<file path="config.mk">
export PLATFORM = ihp-sg13g2
export DESIGN_NAME = image_scaler
export DESIGN_NICKNAME = d
export VERILOG_FILES = /design/src/rtl/image_scaler.sv
export SDC_FILE = /design/constraint.sdc
export NUM_CORES = 1
export LEC_CHECK = 0
export ABC_AREA = 1
export BUFFER_PORTS_ARGS = -buffer_cell sg13g2_buf_2
export CAP_MARGIN = 20
export CELL_PAD_IN_SITES_DETAIL_PLACEMENT = 1
export CELL_PAD_IN_SITES_GLOBAL_PLACEMENT = 1
export CORE_ASPECT_RATIO = 1.2
export CORE_MARGIN = 25
export CORE_UTILIZATION = 41
export DETAILED_ROUTE_END_ITERATION = 12
export PLACE_DENSITY_LB_ADDON = 0.1
export SYNTH_ARGS = -nofsm -noshare
export SYNTH_HDL_FRONTEND = slang
export SYNTH_SLANG_ARGS = --single-unit
</file>
<file path="constraint.sdc">
create_clock -name CLK -period 1.65 [get_ports CLK]
set_input_delay 0.33 -clock CLK [delete_from_list [all_inputs] [get_ports CLK]]
set_output_delay 0.33 -clock CLK [all_outputs]
set_load 0.01 [all_outputs]
</file>
<file path="src/rtl/image_scaler.sv">
// image_scaler: walks every destination pixel, reads 1 or 4 source pixels from a synchronous ROM, writes one framebuffer pixel.
// Build option: define SCALER_AVG_EN to compile the 2x2 block-average mode; otherwise mode 10 behaves as decimate.
module image_scaler #(
    parameter int SRC_W  = 160,
    parameter int SRC_H  = 120,
    parameter int PIX_W  = 8,
    parameter int SRC_AW = 15,
    parameter int DST_AW = 17,
    parameter int RD_LAT = 1
) (
    input  logic              CLK,
    input  logic              RESET,
    input  logic              START,
    input  logic [1:0]        ALGORITHM,
    output logic [SRC_AW-1:0] R_ADDR,
    input  logic [PIX_W-1:0]  PIXEL_IN,
    output logic [DST_AW-1:0] W_ADDR,
    output logic [PIX_W-1:0]  PIXEL_OUT,
    output logic              WREN,
    output logic              BUSY,
    output logic              DONE
);

    localparam int CW = (2 * SRC_W > 2) ? $clog2(2 * SRC_W) : 1;
    localparam int RW = (2 * SRC_H > 2) ? $clog2(2 * SRC_H) : 1;
    localparam int WW = (RD_LAT > 1) ? $clog2(RD_LAT) : 1;

    typedef enum logic [2:0] {
        S_IDLE,
        S_READ,
        S_WAIT,
        S_WRITE,
        S_FIN
    } state_t;

    state_t            state_q;
    logic [1:0]        mode_q;
    logic [CW-1:0]     dx_q;
    logic [RW-1:0]     dy_q;
    logic [SRC_AW-1:0] base_q;
    logic [SRC_AW-1:0] col_q;
    logic              xo_q;
    logic              yo_q;
    logic [1:0]        samp_q;
    logic [WW-1:0]     wait_q;
    logic              last_q;

    logic [CW-1:0]     dx_last;
    logic [RW-1:0]     dy_last;
    logic [SRC_AW-1:0] col_step;
    logic [SRC_AW-1:0] row_step;
    logic [SRC_AW-1:0] rd_addr_nx;
    logic              last_samp;
    logic [PIX_W-1:0]  pix_res;

    // Offset of sample s inside a 2x2 block: bit0 selects the right column, bit1 the lower row.
    function automatic logic [SRC_AW-1:0] sample_off(input logic [1:0] s);
        logic [SRC_AW-1:0] off;
        off = s[0] ? SRC_AW'(1) : '0;
        if (s[1]) off = off + SRC_AW'(SRC_W);
        return off;
    endfunction

`ifdef SCALER_AVG_EN
    logic [PIX_W+1:0] acc_q;
    logic [PIX_W+1:0] sum;

    // Round-to-nearest average; the +2 cannot overflow PIX_W+2 bits.
    function automatic logic [PIX_W-1:0] round_avg(input logic [PIX_W+1:0] s);
        logic [PIX_W+1:0] r;
        r = s + (PIX_W+2)'(2);
        return r[PIX_W+1:2];
    endfunction
`endif

    always_comb begin
        dx_last  = CW'(SRC_W - 1);
        dy_last  = RW'(SRC_H - 1);
        col_step = SRC_AW'(1);
        row_step = SRC_AW'(SRC_W);
        case (mode_q)
            2'b00: begin
                dx_last  = CW'(2 * SRC_W - 1);
                dy_last  = RW'(2 * SRC_H - 1);
                col_step = {{(SRC_AW-1){1'b0}}, xo_q};
                row_step = yo_q ? SRC_AW'(SRC_W) : '0;
            end
            2'b01, 2'b10: begin
                dx_last  = CW'(SRC_W / 2 - 1);
                dy_last  = RW'(SRC_H / 2 - 1);
                col_step = SRC_AW'(2);
                row_step = SRC_AW'(2 * SRC_W);
            end
            default: ;
        endcase
        rd_addr_nx = base_q + col_q + sample_off(samp_q + 2'd1);
    end

    always_comb begin
`ifdef SCALER_AVG_EN
        sum       = ((samp_q == 2'd0) ? '0 : acc_q) + {2'b00, PIXEL_IN};
        last_samp = (mode_q != 2'b10) || (samp_q == 2'd3);
        pix_res   = (mode_q == 2'b10) ? round_avg(sum) : PIXEL_IN;
`else
        last_samp = 1'b1;
        pix_res   = PIXEL_IN;
`endif
    end

    always_ff @(posedge CLK or negedge RESET) begin
        if (!RESET) begin
            state_q   <= S_IDLE;
            mode_q    <= '0;
            dx_q      <= '0;
            dy_q      <= '0;
            base_q    <= '0;
            col_q     <= '0;
            xo_q      <= 1'b0;
            yo_q      <= 1'b0;
            samp_q    <= '0;
            wait_q    <= '0;
            last_q    <= 1'b0;
`ifdef SCALER_AVG_EN
            acc_q     <= '0;
`endif
            R_ADDR    <= '0;
            W_ADDR    <= '0;
            PIXEL_OUT <= '0;
            WREN      <= 1'b0;
            BUSY      <= 1'b0;
            DONE      <= 1'b0;
        end else begin
            case (state_q)
                S_IDLE: begin
                    if (START) begin
`ifdef SCALER_AVG_EN
                        mode_q <= ALGORITHM;
`else
                        mode_q <= (ALGORITHM == 2'b10) ? 2'b01 : ALGORITHM;
`endif
                        dx_q    <= '0;
                        dy_q    <= '0;
                        base_q  <= '0;
                        col_q   <= '0;
                        xo_q    <= 1'b0;
                        yo_q    <= 1'b0;
                        samp_q  <= '0;
                        last_q  <= 1'b0;
                        R_ADDR  <= '0;
                        W_ADDR  <= '0;
                        BUSY    <= 1'b1;
                        state_q <= S_READ;
                    end
                end
                S_READ: begin
                    wait_q  <= WW'(RD_LAT - 1);
                    state_q <= S_WAIT;
                end
                S_WAIT: begin
                    if (wait_q != '0) begin
                        wait_q <= wait_q - WW'(1);
                    end else if (!last_samp) begin
`ifdef SCALER_AVG_EN
                        acc_q <= sum;
`endif
                        samp_q  <= samp_q + 2'd1;
                        R_ADDR  <= rd_addr_nx;
                        state_q <= S_READ;
                    end else begin
                        PIXEL_OUT <= pix_res;
                        WREN      <= 1'b1;
                        samp_q    <= '0;
                        last_q    <= (dx_q == dx_last) && (dy_q == dy_last);
                        state_q   <= S_WRITE;
                        // Advance the destination walk now so WRITE can issue the next read address.
                        if (dx_q == dx_last) begin
                            dx_q   <= '0;
                            col_q  <= '0;
                            xo_q   <= 1'b0;
                            yo_q   <= ~yo_q;
                            dy_q   <= dy_q + RW'(1);
                            base_q <= base_q + row_step;
                        end else begin
                            dx_q  <= dx_q + CW'(1);
                            col_q <= col_q + col_step;
                            xo_q  <= ~xo_q;
                        end
                    end
                end
                S_WRITE: begin
                    WREN <= 1'b0;
                    if (last_q) begin
                        BUSY    <= 1'b0;
                        DONE    <= 1'b1;
                        state_q <= S_FIN;
                    end else begin
                        W_ADDR  <= W_ADDR + DST_AW'(1);
                        R_ADDR  <= base_q + col_q;
                        state_q <= S_READ;
                    end
                end
                S_FIN: begin
                    DONE    <= 1'b0;
                    state_q <= S_IDLE;
                end
                default: state_q <= S_IDLE;
            endcase
        end
    end

endmodule

</file>
<file path="ihp-sg13g2_excerpts/config.mk">
# Some lines of ihp-sg13g2/config.mk
# A value set with ?= is a default, which the design's own settings replace.
export DONT_USE_CELLS += \
sg13g2_lgcp_1 \
sg13g2_sighold \
sg13g2_slgcp_1 \
sg13g2_dfrbp_2
export IO_PLACER_V ?= Metal2
export IO_PLACER_H ?= Metal3
export MIN_ROUTING_LAYER    ?= Metal2
export MAX_ROUTING_LAYER    ?= Metal5
</file>
<file path="ihp-sg13g2_excerpts/tech.lef">
# Some lines of ihp-sg13g2/lef/sg13g2_tech.lef
LAYER Metal1
  TYPE ROUTING ;
  DIRECTION HORIZONTAL ;
  PITCH 0.42 ;
  WIDTH 0.16 ;
END Metal1
LAYER Metal2
  TYPE ROUTING ;
  DIRECTION VERTICAL ;
  PITCH 0.48 ;
  WIDTH 0.20 ;
END Metal2
LAYER Metal3
  TYPE ROUTING ;
  DIRECTION HORIZONTAL ;
  PITCH 0.42 ;
  WIDTH 0.20 ;
END Metal3
LAYER Metal4
  TYPE ROUTING ;
  DIRECTION VERTICAL ;
  PITCH 0.48 ;
  WIDTH 0.20 ;
END Metal4
LAYER Metal5
  TYPE ROUTING ;
  DIRECTION HORIZONTAL ;
  PITCH 0.42 ;
  WIDTH 0.20 ;
END Metal5
# Some lines of ihp-sg13g2/lef/sg13g2_stdcell.lef
SITE CoreSite
  CLASS CORE ;
  SIZE 0.48 BY 3.78 ;
END CoreSite
</file>
<file path="ihp-sg13g2_excerpts/setRC.tcl">
# Some lines of ihp-sg13g2/setRC.tcl
# kohm/um and pF/um, for estimates until the routed wires are extracted.
set_layer_rc -layer Metal2 -resistance 2.53519E-03 -capacitance 1.69121E-04
set_layer_rc -layer Metal3 -resistance 1.54329E-03 -capacitance 1.82832E-04
set_layer_rc -layer Metal4 -resistance 6.31424E-04 -capacitance 1.66454E-04
set_layer_rc -layer Metal5 -resistance 6.84051E-04 -capacitance 8.57431E-05
set_wire_rc -signal -resistance 2.07259E-03 -capacitance 1.73072E-04
set_wire_rc -clock -resistance 2.48603E-03 -capacitance 1.44812E-04
</file>
<file path="ihp-sg13g2_excerpts/cells.lib">
/* Excerpt of the cell library that the flow read, with its values unchanged. It holds, for a
   selection of cell families, the type with the most total area after synthesis (run 1). Some cells
   of the worst setup path after synthesis (run 1) are included. Delay tables are given for some
   arcs of that path, cut to the rows and columns near its slews and loads. Further tables are
   examples, with their first few index points only. Everything else is left out. */
/* ihp-sg13g2/lib/sg13g2_stdcell_typ_1p20V_25C.lib */
library (sg13g2_stdcell_typ_1p20V_25C) {
  delay_model : table_lookup;
  capacitive_load_unit (1,pf);
  leakage_power_unit : "1pW";
  time_unit : "1ns";
  voltage_unit : "1V";
  input_threshold_pct_fall : 50;
  input_threshold_pct_rise : 50;
  nom_temperature : 25;
  nom_voltage : 1.2;
  output_threshold_pct_fall : 50;
  output_threshold_pct_rise : 50;
  slew_lower_threshold_pct_fall : 20;
  slew_lower_threshold_pct_rise : 20;
  slew_upper_threshold_pct_fall : 80;
  slew_upper_threshold_pct_rise : 80;
  operating_conditions (sg13g2_stdcell_typ_1p20V_25C) {
    process : 1;
    temperature : 25;
    voltage : 1.2;
  }
  lu_table_template (TIMING_DELAY_7x7ds1) {
    variable_1 : input_net_transition;
    variable_2 : total_output_net_capacitance;
  }
  power_lut_template (passive_POWER_7x1ds1) {
    variable_1 : input_transition_time;
  }
  cell (sg13g2_buf_8) {
    area : 23.5872;
    pin (X) {
      direction : "output";
      function : "A";
      timing () {
        related_pin : "A";
        timing_sense : positive_unate;
        timing_type : combinational;
        cell_fall (TIMING_DELAY_7x7ds1) {
          index_1 ("0.0186, 0.0966");
          index_2 ("0.001, 0.1872");
          values ( \
            "0.0630408, 0.128584", \
            "0.100198, 0.166951" \
          );
        }
      }
    }
    pin (A) {
      direction : "input";
      capacitance : 0.00856578;
      rise_capacitance : 0.00870885;
      fall_capacitance : 0.00842272;
    }
  }
  cell (sg13g2_dfrbpq_1) {
    area : 48.9888;
    cell_leakage_power : 510.516;
    pin (Q) {
      direction : "output";
      function : "IQ";
      timing () {
        related_pin : "CLK";
        timing_sense : non_unate;
        timing_type : rising_edge;
        cell_rise (TIMING_DELAY_7x7ds1) {
          index_1 ("0.0186, 0.0966");
          index_2 ("0.001, 0.0234, 0.039");
          values ( \
            "0.156312, 0.221556, 0.264872", \
            "0.193883, 0.259702, 0.303134" \
          );
        }
      }
    }
    pin (CLK) {
      direction : "input";
      capacitance : 0.00276968;
      rise_capacitance : 0.00296935;
      fall_capacitance : 0.00253673;
      internal_power () {
        rise_power (passive_POWER_7x1ds1) {
          index_1 ("0.0186, 0.0966");
          values ( \
            "0.0110468, 0.0106605" \
          );
        }
      }
    }
    pin (D) {
      direction : "input";
      capacitance : 0.00141962;
      rise_capacitance : 0.00140953;
      fall_capacitance : 0.00142972;
    }
    pin (RESET_B) {
      direction : "input";
      capacitance : 0.00508666;
      rise_capacitance : 0.00509659;
      fall_capacitance : 0.00507838;
    }
    ff (IQ,IQN) {
      clear : "RESET_B'";
      clocked_on : "CLK";
      next_state : "D";
    }
  }
  cell (sg13g2_inv_1) {
    area : 5.4432;
    cell_leakage_power : 63.0032;
    pin (Y) {
      direction : "output";
      function : "!(A)";
      timing () {
        related_pin : "A";
        timing_sense : negative_unate;
        timing_type : combinational;
        cell_fall (TIMING_DELAY_7x7ds1) {
          index_1 ("0.0186, 0.0966, 0.174");
          index_2 ("0.001, 0.0234");
          values ( \
            "0.0198838, 0.0721482", \
            "0.0396842, 0.11785", \
            "0.0504068, 0.151895" \
          );
        }
      }
    }
    pin (A) {
      direction : "input";
      capacitance : 0.00286745;
      rise_capacitance : 0.0029192;
      fall_capacitance : 0.00281571;
    }
  }
  cell (sg13g2_nand2_1) {
    area : 7.2576;
    cell_leakage_power : 81.2456;
    pin (Y) {
      direction : "output";
      function : "!(A*B)";
    }
    pin (A) {
      direction : "input";
      capacitance : 0.00288593;
      rise_capacitance : 0.00292764;
      fall_capacitance : 0.00284422;
    }
    pin (B) {
      direction : "input";
      capacitance : 0.00297812;
      rise_capacitance : 0.00309603;
      fall_capacitance : 0.0028602;
    }
  }
  cell (sg13g2_nand2_2) {
    area : 10.8864;
    pin (Y) {
      direction : "output";
      function : "!(A*B)";
      timing () {
        related_pin : "A";
        timing_sense : negative_unate;
        timing_type : combinational;
        cell_fall (TIMING_DELAY_7x7ds1) {
          index_1 ("0.0186, 0.0966");
          index_2 ("0.001, 0.0468");
          values ( \
            "0.027759, 0.128487", \
            "0.0486642, 0.169885" \
          );
        }
      }
    }
    pin (A) {
      direction : "input";
      capacitance : 0.00559162;
      rise_capacitance : 0.00568422;
      fall_capacitance : 0.00549903;
    }
    pin (B) {
      direction : "input";
      capacitance : 0.00571313;
      rise_capacitance : 0.00595231;
      fall_capacitance : 0.00547395;
    }
  }
  cell (sg13g2_nor2_1) {
    area : 7.2576;
    cell_leakage_power : 82.9235;
    pin (Y) {
      direction : "output";
      function : "!(A+B)";
    }
    pin (A) {
      direction : "input";
      capacitance : 0.00304068;
      rise_capacitance : 0.00301218;
      fall_capacitance : 0.00306918;
    }
    pin (B) {
      direction : "input";
      capacitance : 0.00291906;
      rise_capacitance : 0.00299277;
      fall_capacitance : 0.00284534;
    }
  }
  cell (sg13g2_nor2b_1) {
    area : 9.072;
    pin (Y) {
      direction : "output";
      function : "!(A+!B_N)";
      timing () {
        related_pin : "A";
        timing_sense : negative_unate;
        timing_type : combinational;
        cell_rise (TIMING_DELAY_7x7ds1) {
          index_1 ("0.0186, 0.0966");
          index_2 ("0.001, 0.0234, 0.039");
          values ( \
            "0.035322, 0.168088, 0.258256", \
            "0.0582541, 0.20336, 0.293643" \
          );
        }
      }
    }
    pin (A) {
      direction : "input";
      capacitance : 0.00292348;
      rise_capacitance : 0.00299738;
      fall_capacitance : 0.00284958;
    }
    pin (B_N) {
      direction : "input";
      capacitance : 0.00226593;
      rise_capacitance : 0.00229613;
      fall_capacitance : 0.00223574;
    }
  }
}
</file>
== Word-level counts from Yosys, hierarchy flattened ==
Cells that the tools add are included.
Word-level totals
  input port bits: 13
  bits in registers: 99
Cells by class
  equal/unequal tests: 14
  muxes and demuxes: 48
  reduce and logical (&&, ||, !) cells: 18
  bitwise gates (word level): 3
  $add $sub $neg: 7
Operators by type and width (number)
  $mux 15: 6
  $pmux 15 s2: 3
  $pmux 9 s2: 3
  $add 15x15->15: 3
  $mux 17: 2
  $pmux 17 s2: 1
  $mux 8: 4
  $pmux 8 s2: 2
  $mux 9: 3
  $add 17x1->17 const B: 1
  $pmux 1 s2: 7
  $pmux 3 s4: 1
  $mux 1: 11
  $ne 2x2->1 const B: 5
  $reduce_and 2->1: 5
  $reduce_bool 2->1: 5
  $add 9x1->9 const B: 1
  $eq 9x9->1: 1
  $mux 3: 3
  $reduce_and 3->1: 3
  $add 8x1->8 const B: 1
  $eq 8x8->1: 1
  $eq 3x2->1 const B: 2
  $eq 2x2->1 const B: 2
  other kinds (12): 14

== Logic depth before layout (Yosys ltp) ==
Gate-level depths: netlist (run 1).
  depth in word-level cells: 7
  gate-level depth with buffers: 17
  depth with buffers taken out: 15

== Worst setup path before layout (run 1) ==
No wires, ideal clock.
  path type: reg-to-reg
  from: reg state_q[1]
  to: reg W_ADDR[12]
  data required time: 1.520 ns
  setup time: 0.130 ns
  cell stages (with the launch flop): 18
  path slack: 0.288 ns
  period minus slack after synthesis: 1.362 ns
  arrival time: 1.232 ns
  cells stage by stage: dfrbpq_1 > buf_8 > nand2_1 > nor2_1 > inv_1 > nor2_1 > buf_4 > nor2_2 > buf_8 > inv_8 > nand2_2 > nor2b_2 > nand2_2 > nor2b_2 > nand2_2 > nor2b_1 > nor2_1 > nor3_1
On the way
  longest elaborated chain between the ends: 3
  elaborated cells between the ends (all ways): 7
Ends and longest elaborated chain
  start: declaration: RTL line 36  | state_t state_q;
  start signal: assignment: RTL line 112  | state_q <= S_IDLE;
  start signal: assignment: RTL line 152  | state_q <= S_READ;
  start signal: assignment: RTL line 157  | state_q <= S_WAIT;
  $eq 3x2->1 or $logic_not 3->1 (tied branches): RTL line 133  | case (state_q)
  $ne 2x2->1 (no line) or $reduce_bool 2->1 (tied branches)
  $reduce_and 3->1 (no line)
  end signal: assignment: RTL line 197  | W_ADDR <= W_ADDR + DST_AW'(1);
  end: declaration: RTL line 17  | output logic [DST_AW-1:0] W_ADDR,
Parallel ways exist; a longest one is shown, timed or not.
A chain may end at the register's enable or synchronous reset.

== Final worst setup path (run 1) ==
  from: reg mode_q[1]
  to: reg col_q[11]
On the way
  longest elaborated chain between the ends: 7
  elaborated cells between the ends (all ways): 11
Ends and longest elaborated chain
  start: declaration: RTL line 37  | logic [1:0] mode_q;
  start signal: assignment: RTL line 139  | mode_q <= (ALGORITHM == 2'b10) ? 2'b01 : ALGORITHM;
  $eq 2x1->1 or $eq 2x2->1 (tied branches): RTL line 81  | case (mode_q)
  $reduce_or 2->1: RTL line 81
  $pmux 2 s2 or $pmux 9 s2 (tied branches): RTL line 81
  $add 15x15->15 or $eq 9x9->1 (tied branches): RTL line 185, 176
  $mux 15 *: RTL line 176  | if (dx_q == dx_last) begin
  $mux 15 *: RTL line 160  | if (wait_q != '0) begin
  $pmux 15 s2 *: RTL line 133
  end signal: assignment: RTL line 185  | col_q <= col_q + col_step;
  end: declaration: RTL line 41  | logic [SRC_AW-1:0] col_q;
Every way passes the cells marked *; elsewhere a longest branch is shown, timed or not. The select of a mux whose other input is x is not followed.

== Use of the excerpt's cells after synthesis (run 1) ==
Instances and area
  dfrbpq_1: number 93, area of all instances 4556.0 µm²
  nand2_1: number 87, area of all instances 631.4 µm²
  nor2_1: number 76, area of all instances 551.6 µm²
  inv_1: number 90, area of all instances 489.9 µm²
  nand2_2: number 12, area of all instances 130.6 µm²
  nor2b_1: number 10, area of all instances 90.7 µm²
  buf_8: number 2, area of all instances 47.2 µm²
  types not in the excerpt (24): number 209, area of all instances 2119.1 µm²
  all cells: number 579, area of all instances 8616.5 µm²

== Cell delays on the worst setup path before layout (run 1) ==
No wires, ideal clock.
Start of the path
  path type: reg-to-reg
  clock arrival at the launching flip-flop: 0.0000 ns
Arcs
  dfrbpq_1: timing arc CLK->Q, edge in and out rise->rise, slew at the input 0.0000 ns, fanout 1, output load 0.0087 pF, arc delay 0.1698 ns
  buf_8: timing arc A->X, edge in and out rise->rise, slew at the input 0.0467 ns, fanout 7, output load 0.0221 pF, arc delay 0.0778 ns
  nand2_1: timing arc B->Y, edge in and out rise->fall, slew at the input 0.0258 ns, fanout 2, output load 0.0051 pF, arc delay 0.0545 ns
  nor2_1: timing arc B->Y, edge in and out fall->rise, slew at the input 0.0485 ns, fanout 2, output load 0.0059 pF, arc delay 0.0744 ns
  inv_1: timing arc A->Y, edge in and out rise->fall, slew at the input 0.0721 ns, fanout 2, output load 0.0057 pF, arc delay 0.0481 ns
  nor2_1: timing arc B->Y, edge in and out fall->rise, slew at the input 0.0339 ns, fanout 1, output load 0.0039 pF, arc delay 0.0572 ns
  buf_4: timing arc A->X, edge in and out rise->rise, slew at the input 0.0532 ns, fanout 9, output load 0.0306 pF, arc delay 0.1137 ns
  nor2_2: timing arc A->Y, edge in and out rise->fall, slew at the input 0.0483 ns, fanout 1, output load 0.0084 pF, arc delay 0.0443 ns
  buf_8: timing arc A->X, edge in and out fall->fall, slew at the input 0.0298 ns, fanout 10, output load 0.0473 pF, arc delay 0.0847 ns
  inv_8: timing arc A->Y, edge in and out fall->rise, slew at the input 0.0334 ns, fanout 5, output load 0.0196 pF, arc delay 0.0263 ns
  nand2_2: timing arc B->Y, edge in and out rise->fall, slew at the input 0.0204 ns, fanout 2, output load 0.0083 pF, arc delay 0.0501 ns
  nor2b_2: timing arc A->Y, edge in and out fall->rise, slew at the input 0.0467 ns, fanout 3, output load 0.0117 pF, arc delay 0.0712 ns
  nand2_2: timing arc A->Y, edge in and out rise->fall, slew at the input 0.0701 ns, fanout 2, output load 0.0083 pF, arc delay 0.0598 ns
  nor2b_2: timing arc A->Y, edge in and out fall->rise, slew at the input 0.0460 ns, fanout 3, output load 0.0117 pF, arc delay 0.0710 ns
  nand2_2: timing arc A->Y, edge in and out rise->fall, slew at the input 0.0700 ns, fanout 2, output load 0.0057 pF, arc delay 0.0532 ns
  nor2b_1: timing arc A->Y, edge in and out fall->rise, slew at the input 0.0388 ns, fanout 2, output load 0.0060 pF, arc delay 0.0716 ns
  nor2_1: timing arc B->Y, edge in and out rise->fall, slew at the input 0.0714 ns, fanout 1, output load 0.0028 pF, arc delay 0.0419 ns
  nor3_1: timing arc C->Y, edge in and out fall->rise, slew at the input 0.0310 ns, fanout 1, output load 0.0014 pF, arc delay 0.0626 ns
End of the path
  arrival time: 1.2321 ns
  data required time: 1.5204 ns
  path slack: 0.2883 ns

==> out/qor.txt, run 1 <==
STA
--------------------------------------------------------------------------------
Number of max-fanout violations in the final report                            1
Max-Slew Margin vs Limit                                                  88.21%
Accumulated negative setup slack                                            0 ps
Hold Vio Cnt, Final                                                            0
Timing-limited maximum frequency                                      0.6684 GHz
Count of pins over their slew limit                                            0
Slew of the pin with the lowest slew margin                             295.6 ps
Final-report setup violation count                                             0
Post-route clock period utilization                                       90.67%
Post-route worst setup slack                                            154.0 ps
Time the final worst path needs with I/O delays and setup                1496 ps
Hold slack                                                              223.2 ps
Layout Skew                                                             3.271 ps
Unrepaired setup endpoints after global routing                               no

POWER
--------------------------------------------------------------------------------
Clock network power share                                                  41.5%
Areal power density over the cells                                  503.7 mW/mm²
Reg power frac                                                             57.2%
Combinational share of power                                                1.3%
Int Pwr                                                                  4420 µW
Overall Power                                                            5147 µW
Switching power                                                         726.2 µW
Static power due to leakage                                            0.6305 µW
Switching part of the total                                               14.11%
Maximum ir drop on the vdd rail                                         17.75 mV

FLOORPLAN
--------------------------------------------------------------------------------
Core ar.                                                             0.02038 mm²
Die height                                                              208.8 µm
Effective utilization at floorplan                                        42.27%
Area enclosed by the die boundary                                    0.03807 mm²
Number of tap cells inserted                                                   0
FP Rows                                                                       41
Horizontal die dimension                                                182.3 µm
Number of top-level design ports                                              56

YOSYS
--------------------------------------------------------------------------------
Netlist area before placement                                       0.008617 mm²
Portion of netlist area occupied by mux cells                             1.685%
Primary flip-flop cell chosen by synthesis mapping                      dfrbpq_1
Distinct cell type count after synthesis                                      31
Synthesized-area fraction occupied by and/or/nand/nor cells               27.73%
Synthesized netlist net count                                                592
Seq/Total Area, Yosys                                                     52.87%
Cell count after synthesis                                                   579
Post-synthesis area per instance                                       14.88 µm²
Compound-cell area share of the yosys netlist                             8.232%
Combinational family with the most area after synthesis             simple AND/OR/NAND/NOR gates
Count of synthesis-stage warnings from yosys                                   1
Post-synthesis sequential element count                                       93
Xor-xnor portion of the synthesized cell area                             1.516%

GRT
--------------------------------------------------------------------------------
Global-route wire length before repair                                  28.15 mm
Number of antenna violations at the first check in global routing              0
GR Util All Layers                                                        6.331%
Remaining global-route overflow                                                0
Number of global-route vias before repair                                   4289
Pin count of the biggest net entering global routing                          17

JOB
--------------------------------------------------------------------------------
Max Cap Viol                                                                   0

LAYOUT
--------------------------------------------------------------------------------
Number of nets in the layout                                                 713
Synthesis-to-layout area growth                                           18.59%
Share of post-route cells with drive strength above 1                     16.69%
Final antenna diode count                                                      0
Filler Cell Count                                                           1409

PLACE
--------------------------------------------------------------------------------
Worst slack after detailed placement                                    79.20 ps
Placer Congestion                                                         0.4937
Port Buf Inserts                                                              55
Detailed Place HPWL                                                     14.22 mm

DETAILED ROUTING
--------------------------------------------------------------------------------
Average detailed-routed wire length per instance                        25.48 µm
Remaining antenna violation count after routing                                0
Post-detailed-routing wire length                                       17.86 mm
Detail-routed via count per cell                                           5.809
Number of DRC violations after detailed-routing iteration 0                  149
First-pass iteration count of the detailed router                              4
Via count                                                                   4072
Residual DRC                                                                   0

STATUS
--------------------------------------------------------------------------------
Outcome                                                             finished with violations
Violated checks                                                     max-fanout violations

SETUP PATH
--------------------------------------------------------------------------------
WP data arrival                                                          1670 ps
Crit-path max cell delay                                                  200 ps
CP cell instances                                                   nand2_2 -> inv_2 -> nor2_2 -> a21oi_2 -> nor2_2 -> nand2_2 -> nor2_2 -> nand3_1 -> nor3_2 -> nand2_2 -> nor2_2 -> nand3_1 -> nand2_1 -> nor2_1
Master of the slowest instance on the critical path                     dfrbpq_1
Setup CP Type                                                            reg2reg
Critical R2R Launch                                                 mode_q[1]$_DFFE_PN0P_
Endpoint required time on the critical path                              1830 ps
Critical Path Sink Type                                                     flop
Crit path launch type                                                       flop
Largest fanout of any net on the critical path                                 6
Crit path launch                                                    mode_q[1]$_DFFE_PN0P_
Cell mode on critical path                                                nor2_2

MIN PATH
--------------------------------------------------------------------------------
Hold path startpoint                                                 PIXEL_IN[2]
Worst hold path class                                                     in2reg

CTS
--------------------------------------------------------------------------------
Clock latency reported for the late side of the worst-skew pair           300 ps
Reg clk slew, reported paths                                               30 ps
Clk buf depth                                                                  2
CTS sink count                                                                93
CTS hold repair buffers                                                        0
Root cell of the clock tree                                                buf_8
Clock tree from TritonCTS                                                   done
Htree depth                                                                    4
CTS Buf Count                                                                 17

==> metrics by stage <==
stage	cells	instance area [µm²]	util (%)
floorplan	579	8617	-
global placement	667	9310	45.67
detailed placement	667	9310	45.67
CTS	687	10080	49.43
global route	701	10220	50.13
finish	701	10220	50.13
==> cell families after synthesis <==
kind of cell    after synthesis
compound gates               75
mux                           8
flops                        93
buf+inv                     108
xor+xnor                      9
simple gates                286
==> state kept, by name, indices dropped and copies added (netlist names) <==
register,flops
base_q,10
DONE,1
col_q,15
dy_q,8
last_q,1
BUSY,1
WREN,1
state_q,3
yo_q,1
W_ADDR,17
mode_q,2
R_ADDR,15
PIXEL_OUT,8
xo_q,1
dx_q,9
==> final timing paths <==
check                                           end  cells after the start  slack, ps
min in group asynchronous      col_q[8]$_DFFE_PN0P_                      2        430
setup / recovery              col_q[11]$_DFFE_PN0P_                     14        150
hold / removal             PIXEL_OUT[2]$_DFFE_PN0P_                      2        220
setup reg to reg              col_q[11]$_DFFE_PN0P_                     14        150
max in group asynchronous    W_ADDR[10]$_DFFE_PN0P_                      3        810
hold reg to reg              R_ADDR[13]$_DFFE_PN0P_                      2        290
==> what timing repair did <==
| item | CTS | global route |
|---|---|---|
| setup endpoints to repair | 0 | 22 |
| setup buffers | 0 | 14 |
| gates resized for setup | 0 | 10 |
==> cells in the final DEF, fill, tap and decap left out, types with 3 or more instances in the layout <==
cell	Yosys	routed
o21ai_1	47	47
xnor2_1	6	6
nand2_2	12	14
dfrbpq_1	93	92
nor2b_1	10	10
nand2b_1	3	3
mux2_1	8	8
buf_2	4	61
buf_1	7	56
nor3_1	41	40
nand4_1	6	6
buf_16	0	16
nand3b_1	3	3
a22oi_1	3	3
nor3_2	3	4
inv_2	2	3
a21oi_1	20	20
nand2_1	87	85
nor2_2	8	11
inv_1	90	92
nor2_1	76	73
xor2_1	3	3
nand3_1	32	32
==> synthesized netlist by cell type, types with 8 or more instances <==
library cell,n,share of area (%)
mux2_1,8,1.7
o21ai_1,47,4.9
inv_1,90,5.7
nand2_2,12,1.5
nor2_2,8,1.0
nand3_1,32,3.4
nor3_1,41,4.3
dfrbpq_1,93,53
a21oi_1,20,2.1
nand2_1,87,7.3
nor2b_1,10,1.1
nor2_1,76,6.4
==> power by group through the flow <==
stage	logic [µW]	registers (µW)	clock network, µW
after floorplan	5.08	2970	0
after global placement	66.1	2970	0
after detailed placement	68.4	2970	0
after CTS	68.6	2940	2180
after global routing	73.5	2940	2260
final	66.9	2940	2140
==> routing by layer <==
layer   routed length (µm)  share of wire, %  global-route usage, %
Metal2               10870                61                  17.38
Metal3                6796                38                  8.771
Metal4                 196               1.1                 0.1153
Metal5                   0                 0                      0
==> cell type report <==
class | count | area [µm²] | share of cell area [%]
timing repair buffer | 117 | 959.8 | 9.393
clock buffer | 17 | 749.3 | 7.333
sequential | 93 | 4558 | 44.60
multi-input combinational | 378 | 3411 | 33.38
inverter | 93 | 524.4 | 5.131
clock inverter | 3 | 16.33 | 0.1598
==> worst max-delay path: cells and delay by family (launching register included) <==
kind	cells	cell delay, ps
compound gates	1	70
buf+inv	1	40
flops	1	200
simple gates	12	1070
No activity file was read; power rests on OpenSTA's default activity.
==> inputs of run 2 (changes only) <==
Settings changed: RECOVER_POWER set to 100.
==> run 2 against run 1 <==
Against the previous run:
- the run still ends with max-fanout violations unresolved
- critical path depth unchanged
- routed wire length fell by 0.24%
- die area unchanged
- clock skew about the same
- non-clock buffer count unchanged
- sequential share of layout area is 0.36 points higher
- global-route usage stayed put
- final area is 0.80% lower
- clock power about the same
==> out/qor.txt, run 2 (synthesized netlist as in run 1, its figures left out) <==
LAYOUT
--------------------------------------------------------------------------------
Utilization after layout                                                  49.73%
Filler Cell Count                                                           1421
Largest registers                                                   W_ADDR: 17 flops, R_ADDR: 15 flops, col_q: 15 flops
Flip-flop count of the largest register after layout                          17
Post-route insts no fill                                                     701
Most frequent cells in the layout                                   buf_1 (101), dfrbpq_1 (92), inv_1 (92), nand2_1 (85), nor2_1 (73)
Share of post-route cells with drive strength above 1                     10.27%
Final antenna diode count                                                      0
Number of nets in the layout                                                 713
Reg with most FFs                                                         W_ADDR
Leading cell type in the layout, fill and taps excluded                    buf_1
Synthesis-to-layout area growth                                           17.65%

SETUP PATH
--------------------------------------------------------------------------------
Total buffers and inverters traversed by the critical path                     1
Critical path's top delay family                                    simple AND/OR/NAND/NOR gates
CP cell instances                                                   nand2_2 -> inv_2 -> nor2_2 -> a21oi_2 -> nor2_2 -> nand2_2 -> nor2_2 -> nand3_1 -> nor3_2 -> nand2_2 -> nor2_2 -> nand3_1 -> nand2_1 -> nor2_1
Crit-path max cell delay                                                  200 ps
Crit path launch                                                    mode_q[1]$_DFFE_PN0P_
Largest fanout of any net on the critical path                                 6
Master of the slowest instance on the critical path                     dfrbpq_1
Crit path launch type                                                       flop
WP data arrival                                                          1680 ps
Cell mode on critical path                                                nor2_2
Total stage count of the critical path                                        14
Endpoint required time on the critical path                              1830 ps
Depth of the most critical reg-to-reg path                                    14
Critical R2R Launch                                                 mode_q[1]$_DFFE_PN0P_
Critical Path Sink Type                                                     flop
Setup CP Type                                                            reg2reg

DETAILED ROUTING
--------------------------------------------------------------------------------
Residual DRC                                                                   0
Post-detailed-routing wire length                                       17.82 mm
Via count                                                                   4060
Metal4 routed wirelength                                                  120 µm
Routed Metal2 length                                                    10.91 mm
Detail-routed via count per cell                                           5.792
Length of routed Metal3 wiring                                          6.793 mm
Remaining antenna violation count after routing                                0
Average detailed-routed wire length per instance                        25.42 µm
Number of DRC violations after detailed-routing iteration 0                  157
First-pass iteration count of the detailed router                              4

PLACE
--------------------------------------------------------------------------------
Placed Cells                                                                 667
Port Buf Inserts                                                              55
Worst slack after detailed placement                                    79.20 ps
Placer Congestion                                                         0.4937
Detailed Place HPWL                                                     14.22 mm

GRT
--------------------------------------------------------------------------------
Number of antenna violations at the first check in global routing              0
Global-route Metal2 utilization                                           17.38%
Number of global-route vias before repair                                   4289
Remaining global-route overflow                                                0
Metal3 track demand over resource                                         8.771%
Global-route wire length before repair                                  28.15 mm
Global routing usage on Metal4                                           0.1153%
Layer carrying the most global-route usage                                Metal2
GR Util All Layers                                                        6.331%
Pin count of the biggest net entering global routing                          17

FLOORPLAN
--------------------------------------------------------------------------------
FP Rows                                                                       41
Area enclosed by the die boundary                                    0.03807 mm²
Number of tap cells inserted                                                   0
Effective utilization at floorplan                                        42.27%
Number of top-level design ports                                              56
Horizontal die dimension                                                182.3 µm
Die height                                                              208.8 µm
Core ar.                                                             0.02038 mm²

CTS
--------------------------------------------------------------------------------
Clk buf depth                                                                  2
Clock latency reported for the late side of the worst-skew pair           300 ps
Clock tree from TritonCTS                                                   done
Root cell of the clock tree                                                buf_8
CTS hold repair buffers                                                        0
Htree depth                                                                    4
CTS sink count                                                                93
CTS Buf Count                                                                 17
Reg clk slew, reported paths                                               30 ps

MIN PATH
--------------------------------------------------------------------------------
Hold path startpoint                                                 PIXEL_IN[2]
Hold depth                                                                     2
Worst hold path class                                                     in2reg

STATUS
--------------------------------------------------------------------------------
Violated checks                                                     max-fanout violations
Outcome                                                             finished with violations

STA
--------------------------------------------------------------------------------
Slew of the pin with the lowest slew margin                             286.3 ps
Post-route clock period utilization                                       90.74%
Number of max-fanout violations in the final report                            1
Post-route worst setup slack                                            152.9 ps
Hold Vio Cnt, Final                                                            0
Final-report setup violation count                                             0
Count of pins over their slew limit                                            0
Max-Slew Margin vs Limit                                                  88.58%
Unrepaired setup endpoints after global routing                               no
Time the final worst path needs with I/O delays and setup                1497 ps
Layout Skew                                                             3.556 ps
Timing-limited maximum frequency                                      0.6679 GHz
Accumulated negative setup slack                                            0 ps

JOB
--------------------------------------------------------------------------------
Max Cap Viol                                                                   0

POWER
--------------------------------------------------------------------------------
Static power due to leakage                                            0.6306 µW
Overall Power                                                            5143 µW
Maximum ir drop on the vdd rail                                         17.75 mV
Areal power density over the cells                                  507.4 mW/mm²

## run 2: cell types whose count changed in the layout (fill, tap and decap cells not counted)
| cell | change |
|---|---|
| buf_1 | +45 |
| buf_2 | -45 |
## run 2: layout make-up
type	count	area, µm²	area share [%]
clock buffer	17	749.3	7.392
clock inverter	3	16.33	0.1611
timing repair buffer	117	878.2	8.663
inverter	93	524.4	5.173
sequential	93	4558	44.96
multi-input combinational	378	3411	33.65
## run 2: stage by stage
stage               hold slack [ps]  cell area (µm²)
CTS                           202.7            10080
global route                  202.0            10140
global placement              278.9             9310
finish                        222.5            10140
floorplan                     265.0             8617
detailed placement            286.4             9310
## run 2: repair_timing
action | CTS | global route
resized for setup | 0 | 10
setup endpoints to repair | 0 | 22
setup buffers | 0 | 14
## run 2: worst paths after layout
kind | endpoint | slack, ps
min | PIXEL_OUT[2]$_DFFE_PN0P_ | 220
min in group asynchronous | col_q[8]$_DFFE_PN0P_ | 530
max reg2reg | col_q[11]$_DFFE_PN0P_ | 150
max | col_q[11]$_DFFE_PN0P_ | 150
min reg2reg | R_ADDR[13]$_DFFE_PN0P_ | 290
max in group asynchronous | W_ADDR[10]$_DFFE_PN0P_ | 700
## run 2: report_power, final
part / switching (µW) / internal, µW / total, µW
Clock: 679 / 1460 / 2130
Sequential: 3.18 / 2940 / 2940
Combinational: 42.4 / 21.8 / 64.2
Total: 725 / 4420 / 5140
## run 2: per-layer routing
metal   part of all wire [%]  vias up
Metal1                     -     2174
Metal2                    61     1869
Metal3                    38       17
Metal4                  0.67        0
Metal5                     0        -
## run 2: worst reg2reg max path: cells and delay by family, from the launching register on
kind            cells  stage delay, ps
buf+inv             1              40
flops               1             200
compound gates      1              70
simple gates       12            1070
==> inputs of run 3 (changes only) <==
Settings changed: MAX_ROUTING_LAYER set to Metal4.
==> run 3 against run 2 <==
Against the previous run:
- the run still ends with max-fanout violations unresolved
- via count rose by 0.30%
- power barely moved
- sequential share of layout area did not move
- die area did not move
- clock skew barely moved
- setup slack improved by 1.5 ps
- clock power barely moved
- core utilization did not move
- critical path depth did not move
- combinational power barely moved
- count of clock-buffer cells in the layout did not move
==> out/qor.txt, run 3 (synthesized netlist as in run 1, its figures left out) <==
STATUS
--------------------------------------------------------------------------------
Outcome                                                             finished with violations
Violated checks                                                     max-fanout violations

STA
--------------------------------------------------------------------------------
Count of pins over their slew limit                                            0
Timing-limited maximum frequency                                      0.6686 GHz
Time the final worst path needs with I/O delays and setup                1496 ps
Final-report setup violation count                                             0
Slew of the pin with the lowest slew margin                             310.3 ps
Unrepaired setup endpoints after global routing                               no
Number of max-fanout violations in the final report                            1
Hold Vio Cnt, Final                                                            0
Accumulated negative setup slack                                            0 ps
Max-Slew Margin vs Limit                                                  87.62%
Layout Skew                                                             3.628 ps
Post-route clock period utilization                                       90.64%

DETAILED ROUTING
--------------------------------------------------------------------------------
Post-detailed-routing wire length                                       17.78 mm
Residual DRC                                                                   0
Length of routed Metal3 wiring                                          6.766 mm
Metal4 routed wirelength                                                  167 µm
Number of DRC violations after detailed-routing iteration 0                  197
Via count                                                                   4072
Routed Metal2 length                                                    10.85 mm
Average detailed-routed wire length per instance                        25.37 µm
Remaining antenna violation count after routing                                0
First-pass iteration count of the detailed router                              4
Detail-routed via count per cell                                           5.809

PLACE
--------------------------------------------------------------------------------
Detailed Place HPWL                                                     14.22 mm
Placer Congestion                                                         0.6096
Port Buf Inserts                                                              55

GRT
--------------------------------------------------------------------------------
Pin count of the biggest net entering global routing                          17
Remaining global-route overflow                                                0
Number of antenna violations at the first check in global routing              0
GR Util All Layers                                                        8.749%
Global-route wire length before repair                                  28.17 mm
Number of global-route vias before repair                                   4316

POWER
--------------------------------------------------------------------------------
Static power due to leakage                                            0.6306 µW
Reg power frac                                                             57.3%
Areal power density over the cells                                  507.0 mW/mm²
Combinational share of power                                                1.3%
Maximum ir drop on the vdd rail                                         17.71 mV
Switching part of the total                                               14.03%
Switching power                                                         720.8 µW
Int Pwr                                                                  4418 µW
Clock network power share                                                  41.5%

CTS
--------------------------------------------------------------------------------
Root cell of the clock tree                                                buf_8
CTS Buf Count                                                                 17
Htree depth                                                                    4
Clock latency reported for the late side of the worst-skew pair           290 ps
Reg clk slew, reported paths                                               30 ps
Clock tree from TritonCTS                                                   done
CTS hold repair buffers                                                        0
CTS sink count                                                                93
Clk buf depth                                                                  2

LAYOUT
--------------------------------------------------------------------------------
Largest registers                                                   W_ADDR: 17 flops, R_ADDR: 15 flops, col_q: 15 flops
Leading cell type in the layout, fill and taps excluded                    buf_1
Synthesis-to-layout area growth                                           17.65%
Flip-flop count of the largest register after layout                          17
Share of post-route cells with drive strength above 1                     10.27%
Number of nets in the layout                                                 713
Filler Cell Count                                                           1421
Reg with most FFs                                                         W_ADDR
Utilization after layout                                                  49.73%
Most frequent cells in the layout                                   buf_1 (101), dfrbpq_1 (92), inv_1 (92), nand2_1 (85), nor2_1 (73)
Final antenna diode count                                                      0

SETUP PATH
--------------------------------------------------------------------------------
Critical Path Sink Type                                                     flop
Master of the slowest instance on the critical path                     dfrbpq_1
Crit-path max cell delay                                                  200 ps
Cell mode on critical path                                                nor2_2
Critical path's top delay family                                    simple AND/OR/NAND/NOR gates
CP cell instances                                                   nand2_2 -> inv_2 -> nor2_2 -> a21oi_2 -> nor2_2 -> nand2_2 -> nor2_2 -> nand3_1 -> nor3_2 -> nand2_2 -> nor2_2 -> nand3_1 -> nand2_1 -> nor2_1
Crit path launch type                                                       flop
Setup CP Type                                                            reg2reg
Endpoint required time on the critical path                              1830 ps
Largest fanout of any net on the critical path                                 6
Total buffers and inverters traversed by the critical path                     1
WP data arrival                                                          1670 ps

MIN PATH
--------------------------------------------------------------------------------
Worst hold path class                                                     in2reg

FLOORPLAN
--------------------------------------------------------------------------------
Area enclosed by the die boundary                                    0.03807 mm²
Number of top-level design ports                                              56
Effective utilization at floorplan                                        42.27%
Number of tap cells inserted                                                   0
Horizontal die dimension                                                182.3 µm
Die height                                                              208.8 µm
FP Rows                                                                       41
Core ar.                                                             0.02038 mm²

JOB
--------------------------------------------------------------------------------
Max Cap Viol                                                                   0

## run 3: cell counts in the layout (fill, tap and decap cells not counted)
No cell type changed its count.
## run 3: layout make-up
| type | count | area, µm² | area share (%) |
|---|---|---|---|
| Clock inverter | 3 | 16.33 | 0.1611 |
| Sequential cell | 93 | 4558 | 44.96 |
| Timing Repair Buffer | 117 | 878.2 | 8.663 |
| Multi-Input combinational cell | 378 | 3411 | 33.65 |
| Inverter | 93 | 524.4 | 5.173 |
| Clock buffer | 17 | 749.3 | 7.392 |
## run 3: worst paths after layout
check | startpoint | end | slack (ps) | depth (start not counted)
max | mode_q[1]$_DFFE_PN0P_ | col_q[11]$_DFFE_PN0P_ | 150 | 14
max reg2reg | mode_q[1]$_DFFE_PN0P_ | col_q[11]$_DFFE_PN0P_ | 150 | 14
min | PIXEL_IN[2] | PIXEL_OUT[2]$_DFFE_PN0P_ | 220 | 2
min reg2reg | WREN$_DFFE_PN0P_ | WREN$_DFFE_PN0P_ | 290 | 2
min in group asynchronous | RESET | col_q[8]$_DFFE_PN0P_ | 530 | 2
max in group asynchronous | RESET | PIXEL_OUT[0]$_DFFE_PN0P_ | 700 | 3
## run 3: metrics by stage
| step | hold WS, ps | total power [µW] | worst slack [ps] | cell area, µm² | instances |
|---|---|---|---|---|---|
| 6_report | 223.6 | 5139 | 154.4 | 10140 | 701 |
| 4_1_cts | 202.7 | 5189 | 60.30 | 10080 | 687 |
| 2_1_floorplan | 265.0 | 2977 | 288.3 | 8617 | 579 |
| 3_3_place_gp | 278.9 | 3034 | 141.4 | 9310 | 667 |
| 3_5_place_dp | 286.4 | 3037 | 79.20 | 9310 | 667 |
| 5_1_grt | 201.4 | 5278 | 3.125 | 10140 | 701 |
## run 3: timing repair
| action | 4_1_cts | 5_1_grt |
|---|---|---|
| gates resized for setup | 0 | 10 |
| endpoints found under the setup margin | 0 | 22 |
| setup buffers | 0 | 14 |
## run 3: power by group through the flow
| stage | Combinational (µW) | Sequential [µW] | Clock, µW |
|---|---|---|---|
| global placement | 66.1 | 2970 | 0 |
| floorplan | 5.08 | 2970 | 0 |
| finish | 64.3 | 2940 | 2130 |
| detailed placement | 68.4 | 2970 | 0 |
| CTS | 68.6 | 2940 | 2180 |
| global route | 70.9 | 2940 | 2260 |
## run 3: routing by layer
layer / vias up / GRT usage (%) / share of wire [%]
Metal4: 0 / 0.1153 / 0.94
Metal3: 28 / 8.717 / 38
Metal5: - / - / 0
Metal2: 1870 / 17.42 / 61
Metal1: 2174 / - / -
